## config.mk

```make
export PLATFORM = ihp-sg13g2
export DESIGN_NAME = qrcode_frame_sequencer
export DESIGN_NICKNAME = d
export VERILOG_FILES = /design/src/rtl/qrcode_pkg.sv /design/src/rtl/qrcode_frame_sequencer.sv
export SDC_FILE = /design/constraint.sdc
export NUM_CORES = 1
export LEC_CHECK = 0
export BUFFER_PORTS_ARGS = -buffer_cell sg13g2_buf_2
export CORE_ASPECT_RATIO = 1.4
export CORE_MARGIN = 20
export CORE_UTILIZATION = 57
export CTS_BUF_LIST = sg13g2_buf_2
export DETAILED_ROUTE_END_ITERATION = 10
export GPL_TIMING_DRIVEN = 1
export PLACE_DENSITY = 0.84
export SLEW_MARGIN = 20
export SYNTH_ARGS = -nofsm -noshare
export SYNTH_HDL_FRONTEND = slang
export SYNTH_SLANG_ARGS = --single-unit
```

## constraint.sdc

```tcl
create_clock -name iCLK -period 3.1 [get_ports iCLK]
set_input_delay 0.465 -clock iCLK [delete_from_list [all_inputs] [get_ports iCLK]]
set_output_delay 0.465 -clock iCLK [all_outputs]
set_load 0.05 [all_outputs]
```

## src/rtl/qrcode_pkg.sv

```systemverilog
// Shared definitions for the QR finder-pattern detector register port: address map,
// result word layout and the bus sequencer state encoding.
package qrcode_pkg;

   typedef enum logic [3:0] {
      StIdle,
      StArm,
      StClrRd,
      StClrChk,
      StSetRd,
      StSetChk,
      StGap,
      StDrnRd,
      StDrnChk,
      StOut,
      StDone
   } qr_state_e;

   localparam logic [10:0] cQR_CTRL_ADDR   = 11'h000;
   localparam logic [10:0] cQR_RESULT_BASE = 11'h400;
   localparam logic [31:0] cQR_TERMINATOR  = 32'hFFFF_FFFF;

   localparam int unsigned cQR_UPDATE_BIT = 0;
   localparam int unsigned cQR_FIELD_W    = 10;
   localparam int unsigned cQR_LINE_LSB   = 20;
   localparam int unsigned cQR_HST_LSB    = 10;
   localparam int unsigned cQR_HED_LSB    = 0;

   function automatic logic [10:0] qr_result_addr(input logic [9:0] idx);
      return cQR_RESULT_BASE | {1'b0, idx};
   endfunction

endpackage

```

## src/rtl/qrcode_frame_sequencer.sv

```systemverilog
// Bus-side controller for the QR detector: arms a frame, polls UPDATE, drains the result RAM
// up to the terminator and streams each centre-run entry with a ready/valid handshake.
module qrcode_frame_sequencer
   import qrcode_pkg::*;
#(
   parameter int unsigned pMAX_ENTRIES = 1023,
   parameter int unsigned pPOLL_GAP    = 15,
   parameter logic [23:0] pTIMEOUT     = 24'd8_000_000
) (
   input  logic        iCLK,
   input  logic        iRESET,
   input  logic        iSTART,
   input  logic        iCONTINUOUS,
   input  logic [1:0]  iOUTMODE,
   output logic        oBUSY,
   output logic [10:0] oADDRESS,
   output logic [31:0] oWRITE_DATA,
   output logic        oWRITE,
   output logic        oREAD,
   input  logic [31:0] iREAD_DATA,
   output logic        oENT_VALID,
   input  logic        iENT_READY,
   output logic [9:0]  oENT_LINE,
   output logic [9:0]  oENT_HST,
   output logic [9:0]  oENT_HED,
   output logic        oFRAME_DONE,
   output logic [9:0]  oENT_COUNT,
   output logic        oTIMEOUT
);

   localparam logic [9:0]  cMaxIdx  = 10'(pMAX_ENTRIES);
   localparam logic [15:0] cGapLast = 16'(pPOLL_GAP - 1);

   qr_state_e   state_q, state_d;
   logic [9:0]  idx_q, idx_d;
   logic [15:0] gap_q, gap_d;
   logic [23:0] tmo_q, tmo_d;
   logic        poll_set_q, poll_set_d;
   logic [10:0] addr_q, addr_d;
   logic [31:0] wdata_q, wdata_d;
   logic        write_q, write_d, read_q, read_d;
   logic        busy_q, busy_d, valid_q, valid_d;
   logic        done_q, done_d, tmo_pulse_q, tmo_pulse_d;
   logic [9:0]  line_q, line_d, hst_q, hst_d, hed_q, hed_d, count_q, count_d;
   logic        polling, timed_out;

   always_comb begin
      state_d     = state_q;
      idx_d       = idx_q;
      gap_d       = gap_q;
      tmo_d       = tmo_q;
      poll_set_d  = poll_set_q;
      addr_d      = addr_q;
      wdata_d     = wdata_q;
      line_d      = line_q;
      hst_d       = hst_q;
      hed_d       = hed_q;
      count_d     = count_q;

      // The abort timer only covers the arm-to-complete wait, never the drain.
      polling   = state_q inside {StClrRd, StClrChk, StSetRd, StSetChk, StGap};
      timed_out = polling && ((tmo_q + 24'd1) >= pTIMEOUT);
      if (polling) begin
         tmo_d = tmo_q + 24'd1;
      end

      case (state_q)
         StIdle: begin
            if (iSTART) state_d = StArm;
         end
         StArm: begin
            tmo_d   = '0;
            state_d = StClrRd;
         end
         StClrRd:  state_d = StClrChk;
         StClrChk: begin
            if (!iREAD_DATA[cQR_UPDATE_BIT]) begin
               state_d = StSetRd;
            end else begin
               poll_set_d = 1'b0;
               state_d    = StGap;
            end
         end
         StSetRd:  state_d = StSetChk;
         StSetChk: begin
            if (iREAD_DATA[cQR_UPDATE_BIT]) begin
               idx_d   = '0;
               state_d = StDrnRd;
            end else begin
               poll_set_d = 1'b1;
               state_d    = StGap;
            end
         end
         StGap: begin
            if (gap_q == cGapLast) begin
               gap_d   = '0;
               state_d = poll_set_q ? StSetRd : StClrRd;
            end else begin
               gap_d = gap_q + 16'd1;
            end
         end
         StDrnRd:  state_d = StDrnChk;
         StDrnChk: begin
            if (iREAD_DATA == cQR_TERMINATOR || idx_q == cMaxIdx) begin
               count_d = idx_q;
               state_d = StDone;
            end else begin
               line_d  = iREAD_DATA[cQR_LINE_LSB +: cQR_FIELD_W];
               hst_d   = iREAD_DATA[cQR_HST_LSB +: cQR_FIELD_W];
               hed_d   = iREAD_DATA[cQR_HED_LSB +: cQR_FIELD_W];
               state_d = StOut;
            end
         end
         StOut: begin
            if (iENT_READY) begin
               idx_d   = idx_q + 10'd1;
               state_d = StDrnRd;
            end
         end
         StDone:  state_d = iCONTINUOUS ? StArm : StIdle;
         default: state_d = StIdle;
      endcase

      if (timed_out) begin
         state_d = StIdle;
         tmo_d   = '0;
         gap_d   = '0;
      end

      // Outputs are decoded from the state being entered, so they are registered yet
      // line up with the state they belong to.
      read_d      = state_d inside {StClrRd, StSetRd, StDrnRd};
      write_d     = (state_d == StArm) || timed_out;
      busy_d      = state_d != StIdle;
      valid_d     = state_d == StOut;
      done_d      = state_d == StDone;
      tmo_pulse_d = timed_out;

      if (timed_out) begin
         addr_d  = cQR_CTRL_ADDR;
         wdata_d = {29'b0, iOUTMODE, 1'b0};
      end else if (state_d == StArm) begin
         addr_d  = cQR_CTRL_ADDR;
         wdata_d = {29'b0, iOUTMODE, 1'b1};
      end else if (state_d == StClrRd || state_d == StSetRd) begin
         addr_d = cQR_CTRL_ADDR;
      end else if (state_d == StDrnRd) begin
         addr_d = qr_result_addr(idx_d);
      end
   end

   always_ff @(posedge iCLK or posedge iRESET) begin
      if (iRESET) begin
         state_q     <= StIdle;
         idx_q       <= '0;
         gap_q       <= '0;
         tmo_q       <= '0;
         poll_set_q  <= 1'b0;
         addr_q      <= '0;
         wdata_q     <= '0;
         write_q     <= 1'b0;
         read_q      <= 1'b0;
         busy_q      <= 1'b0;
         valid_q     <= 1'b0;
         done_q      <= 1'b0;
         tmo_pulse_q <= 1'b0;
         line_q      <= '0;
         hst_q       <= '0;
         hed_q       <= '0;
         count_q     <= '0;
      end else begin
         state_q     <= state_d;
         idx_q       <= idx_d;
         gap_q       <= gap_d;
         tmo_q       <= tmo_d;
         poll_set_q  <= poll_set_d;
         addr_q      <= addr_d;
         wdata_q     <= wdata_d;
         write_q     <= write_d;
         read_q      <= read_d;
         busy_q      <= busy_d;
         valid_q     <= valid_d;
         done_q      <= done_d;
         tmo_pulse_q <= tmo_pulse_d;
         line_q      <= line_d;
         hst_q       <= hst_d;
         hed_q       <= hed_d;
         count_q     <= count_d;
      end
   end

   assign oBUSY       = busy_q;
   assign oADDRESS    = addr_q;
   assign oWRITE_DATA = wdata_q;
   assign oWRITE      = write_q;
   assign oREAD       = read_q;
   assign oENT_VALID  = valid_q;
   assign oENT_LINE   = line_q;
   assign oENT_HST    = hst_q;
   assign oENT_HED    = hed_q;
   assign oFRAME_DONE = done_q;
   assign oENT_COUNT  = count_q;
   assign oTIMEOUT    = tmo_pulse_q;

endmodule

```

# Word level (Yosys, flattened, before mapping)
# Index checks and enable logic that the tools add are counted.
# totals
output_inout_bits,89
reg_bits,144
elab_cells,87
input_bits,39
# classes
addsub,3
n_reduce_logical,16
eq_ne,21
n_bitwise,1
magnitude_cmp,1
mux,28
# op_table
op,n
$mux W24,3
$mux W32,2
$mux W16,3
$mux W11,4
$pmux W4 S11,1
$eq A32 B32 Y1 const B,1
$add A24 B1 Y24 const B,1
$eq A4 B3 Y1 const B,6
$ge A24 B23 Y1 const B,1
$eq A4 B4 Y1 const B,5
$mux W10,2
$pmux W10 S2,1
$add A16 B1 Y16 const B,1
$eq A16 B4 Y1 const B,1
$mux W4,4
$eq A4 B2 Y1 const B,3
$add A10 B1 Y10 const B,1
$eq A10 B10 Y1 const B,1
$eq A4 B1 Y1 const B,2
$reduce_bool A4 Y1,2
$reduce_bool A2 Y1,3
$reduce_bool A3 Y1,2
$reduce_bool A5 Y1,1
$logic_not A4 Y1,1
10 further kinds,18

# Longest topological paths before layout
# depth
ltp_word,10
depth_mapped,12
depth_no_buf,7

# Worst setup path after synthesis
# Ideal clock, no wire load.
# synth_timing
kind,input port to flip-flop
start,input port iREAD_DATA[0]
end,"register addr_q[1], in the netlist oADDRESS[1]"
t_required_ns,2.977
slack_ns,1.311
path_buffers,4
cell_stages,11
setup_time_ns,0.123
t_arrival_ns,1.666
cell_sequence,buf_2 nand4_1 nor4_1 a221oi_1 buf_1 a221oi_1 buf_2 mux2_1 nor2_1 buf_4 nor4_2
# synth_between
elab_chain_len,10
word_cells_on_any_way,19
classes_between,eq/ne: 5; mux: 11; reduce/logical: 3
# synth_rtl
item,line_no,rtl
start: declaration,qrcode_frame_sequencer.sv:20,"input logic [31:0] iREAD_DATA,"
$eq A32 B32 Y1,qrcode_frame_sequencer.sv:104,if (iREAD_DATA == cQR_TERMINATOR || idx_q == cMaxIdx) begin
$logic_or A1 B1 Y1,qrcode_frame_sequencer.sv:104,
$mux W2,qrcode_frame_sequencer.sv:104,
$pmux W4 S11,qrcode_frame_sequencer.sv:67,case (state_q)
$mux W4,qrcode_frame_sequencer.sv:124,if (timed_out) begin
$eq A4 B2 Y1 / $eq A4 B3 Y1 (equally long branches),qrcode_frame_sequencer.sv:145,end else if (state_d == StClrRd || state_d == StSetRd) begin
$logic_or A1 B1 Y1,qrcode_frame_sequencer.sv:145,
$mux W11,qrcode_frame_sequencer.sv:145,
$mux W11,qrcode_frame_sequencer.sv:142,end else if (state_d == StArm) begin
$mux W11,qrcode_frame_sequencer.sv:139,if (timed_out) begin
end signal: assignment,qrcode_frame_sequencer.sv:177,addr_q <= addr_d;
end: declaration,qrcode_frame_sequencer.sv:39,"logic [10:0] addr_q, addr_d;"
# Several ways; a longest one is shown, not always the timed one. The select of a mux whose other input is x is not followed.
# A chain may end at the register's enable or synchronous reset.

# Worst setup path after layout
# layout_timing
start,register idx_q[0]
end,"register addr_q[9], in the netlist oADDRESS[9]"
# layout_between
elab_chain_len,10
word_cells_on_any_way,18
classes_between,add/sub: 1; eq/ne: 5; mux: 9; reduce/logical: 3
# layout_rtl
item,line_no,rtl
start: declaration,qrcode_frame_sequencer.sv:35,"logic [9:0] idx_q, idx_d;"
start signal: assignment,qrcode_frame_sequencer.sv:173,idx_q <= idx_d;
$eq A10 B10 Y1,qrcode_frame_sequencer.sv:104,
$logic_or A1 B1 Y1,qrcode_frame_sequencer.sv:104,
$mux W2,qrcode_frame_sequencer.sv:104,
$pmux W4 S11,qrcode_frame_sequencer.sv:67,
$mux W4,qrcode_frame_sequencer.sv:124,
$eq A4 B2 Y1 / $eq A4 B3 Y1 (equally long branches),qrcode_frame_sequencer.sv:145,
$logic_or A1 B1 Y1,qrcode_frame_sequencer.sv:145,
$mux W11,qrcode_frame_sequencer.sv:145,
$mux W11,qrcode_frame_sequencer.sv:142,
$mux W11,qrcode_frame_sequencer.sv:139,
# Several ways; a longest one is shown, not always the timed one. The select of a mux whose other input is x is not followed.

==> impl_metrics.py <==
metrics = {
    "floorplanning": {
        "row_count": 42,
        "die_area_sq_um": 31600,
        "nWellTaps": 0,
        "ioPinCount": 128,
        "initial_core_util_pct": 58.5,
        "fp.coreArea_sq_um": 18400,
        "dieHeight_microns": 202,
        "die_w_microns": 156,
    },
    "timing": {
        "maxSlewHeadroom_pct": 81.8,
        "finClkSkew_ps": 27.4,
        "clock.fmax_mhz": 439,
        "setup_viol": 0,
        "worstMarginPinSlew_ps": 457,
        "hold_violations": 0,
        "maxSlewViolCount": 0,
        "finalSetupTns_ps": 0,
        "drv_fanout": 1,
        "fin_ws_ps": 822,
        "period_needed_ps": 2280,
        "rsz0062_at_grt": "false",
        "fin_crit_sh_pct": 73.5,
    },
    "setup_path": {
        "r2r_slack_ps": 820,
        "crit_required_ps": 3380,
        "cp-start-kind": "flip-flop",
        "r2r_end": "oADDRESS[9]$_DFFE_PP0P_",
        "crit_path_start": "idx_q[0]$_DFF_PP0_",
        "crit_arrival_ps": 2560,
        "r2r_start": "idx_q[0]$_DFF_PP0_",
        "worstRegToRegCells": 8,
        "worst-path-max-fanout": 8,
        "critPathKind": "reg -> reg",
        "endpoint_kind": "flip-flop",
    },
    "cells_and_area": {
        "diodes": 0,
        "layout_common_cells": "148 x buf_2, 115 x dfrbpq_1, 48 x buf_1, 46 x mux2_1, 38 x nor2_1",
        "final_cells": 753,
        "area_growth_pct": 11.7,
        "final_common_cell": "buf_2",
        "drive_above_1_share_pct": 22.6,
        "final_nets": 781,
        "postLayoutCellArea_sq_um": 12000,
        "fillers": 881,
    },
    "drt": {
        "wl_per_cell_microns": 27.2,
        "dr_wl_metal4_microns": 728,
        "ant_nets": 0,
        "first_pass_iters": 5,
        "drt-metal2-wl_mm": 11.5,
        "wl_mm": 20.5,
        "vias_per_cell": 6.27,
        "vias": 4719,
        "first_iter_violations": 345,
        "drc": 0,
        "metal3_length_mm": 8.28,
    },
    "run_status": {
        "outcome": "finished, violations left",
        "violations": "fanout limit",
    },
    "grt": {
        "grt_pass1_vias": 4750,
        "grt_pass1_wl_mm": 32.1,
        "globalRouteOverflowTotal": 0,
        "antenna_found_initial": 0,
        "grt_max_degree": 17,
        "grt_usage_pct": 8.91,
    },
    "cts": {
        "clock-root-buffer": "buf_2",
        "postCtsSetupBuffers": 0,
        "numCtsBuffers": 49,
        "clock_latency_ps": 420,
        "clk_pin_slew_ps": 50,
        "cts_hold_buf": 0,
        "clock_sinks": 115,
        "cts_tree": "built",
        "htree_num_levels": 5,
        "cts_buffer_depth": 3,
        "ctsResizeCount": 0,
    },
    "placed_design": {
        "dp_cells": 691,
        "place.port_buffers": 98,
        "dp_worst_setup_slack_ps": 566,
        "placed_area_sq_um": 11500,
        "place_congestion": 0.545,
        "dp_hpwl_mm": 15.8,
    },
    "power_and_ir_drop": {
        "powerDensity_nw_per_um2": 419,
        "p_total_uw": 5030,
        "leakage_uw": 0.464,
        "ir_worst_vdd_v": 0.00843,
    },
    "yosys": {
        "yosysSeqAreaShare_pct": 52.5,
        "synth_area_sq_um": 10700,
        "synthCells": 585,
        "ys_warn_count": 1,
        "synth_area_per_cell_sq_um": 18.4,
        "ys_types": 37,
        "ys_ff_latch": 115,
    },
    "hold_path": {
        "hold_path.class": "in -> reg",
        "holdCritStartpoint": "iOUTMODE[1]",
        "hold_end": "oWRITE_DATA[2]$_DFFE_PP0P_",
        "hold_depth": 2,
    },
    "job": {
        "max_cap_viol_count": 0,
    },
}
-- sequential cells by signal, summed over array words and instances (netlist names), 3 cells and up --
| name | count |
|---|---|
| state_q | 4 |
| oENT_HST | 10 |
| oWRITE_DATA | 3 |
| idx_q | 10 |
| oENT_LINE | 10 |
| gap_q | 16 |
| tmo_q | 24 |
| oENT_HED | 10 |
| oENT_COUNT | 10 |
| oADDRESS | 11 |
-- worst max-delay path, cell delays in order, from the launching register on --
cell      delay (ps)
dfrbpq_1         260
nand4_1          380
nor2_2           230
a221oi_1         140
a221oi_1         350
mux2_1           250
nor2_1           180
buf_1            270
nor4_2           100
-- power by group --
group | internal, uW | switching [uW]
Combinational | 554 | 1140
Clock | 321 | 394
Sequential | 2470 | 152
Total | 3340 | 1690
-- final cells by class --
cell class | count | area [sq um] | area share (%)
sequential | 115 | 5630 | 47.0
multi-input combinational | 376 | 4250 | 35.5
timing repair buffer | 147 | 1250 | 10.4
clock buffer | 49 | 445 | 3.71
tie | 29 | 210 | 1.76
inverter | 24 | 131 | 1.09
clock inverter | 13 | 70.8 | 0.590
-- synthesized netlist by cell type --
cell,n,area (sq um)
and3_1,6,76.2
and3_2,1,12.7
nand2b_2,2,29.0
nand2b_1,4,36.3
nand3_1,19,172
a21oi_1,23,209
nor2_1,38,276
nor2_2,3,32.7
buf_8,6,142
a21o_1,13,165
buf_16,1,45.4
tielo,1,7.26
nor3_2,3,49.0
buf_1,45,327
nor2b_1,3,27.2
a221oi_1,3,43.5
o21ai_1,33,299
nand4_1,20,218
nand2_1,37,269
nor4_1,8,87.1
or2_1,5,45.4
dfrbpq_1,115,5630
a21oi_2,1,14.5
or3_1,2,25.4
and4_1,5,72.6
a22oi_1,11,119
mux2_1,46,835
nor3_1,24,218
nor4_2,12,261
buf_2,9,81.6
and2_1,22,200
inv_1,24,131
xor2_1,11,160
xnor2_1,16,232
or4_1,3,43.5
nand3b_1,2,25.4
buf_4,8,116
-- per-layer routing --
layer / part of all wire [%] / vias up / global-route usage [%]
Metal1: - / 2379 / -
Metal2: 56 / 2199 / 24.4
Metal3: 40 / 138 / 12.5
Metal4: 3.5 / 3 / 0.0569
Metal5: 0.16 / - / 0
-- logic make-up (layout without fill, tap and decap cells) --
family | count (synthesis) | count (layout) | share of synthesized area, %
compound gates | 84 | 84 | 7.92
xor+xnor | 27 | 27 | 3.65
buf+inv | 93 | 233 | 7.84
mux | 46 | 46 | 7.77
flops | 115 | 115 | 52.5
other cells | 1 | 29 | 0.0676
simple gates | 219 | 219 | 20.3
-- how the worst max path moves through the flow --
| stage | endpoint | slack (ps) | cells after the start |
|---|---|---|---|
| 4_1_cts | oADDRESS[9]$_DFFE_PP0P_ | 840 | 8 |
| 3_3_place_gp | oADDRESS[4]$_DFFE_PP0P_ | 710 | 9 |
| 2_1_floorplan | gap_q[0]$_DFFE_PP0P_ | 460 | 1 |
| 6_report | oADDRESS[9]$_DFFE_PP0P_ | 820 | 8 |
| 3_5_place_dp | oADDRESS[9]$_DFFE_PP0P_ | 570 | 9 |
| 5_1_grt | oADDRESS[9]$_DFFE_PP0P_ | 640 | 8 |
-- through the flow --
stage                     util (%)  hold slack, ps
after floorplan                  -             275
after global placement        62.5             285
after detailed placement      62.5             292
after CTS                     65.3             227
after global routing          65.3             179
final                         65.3             247
Power figures use the tool's default switching activity.
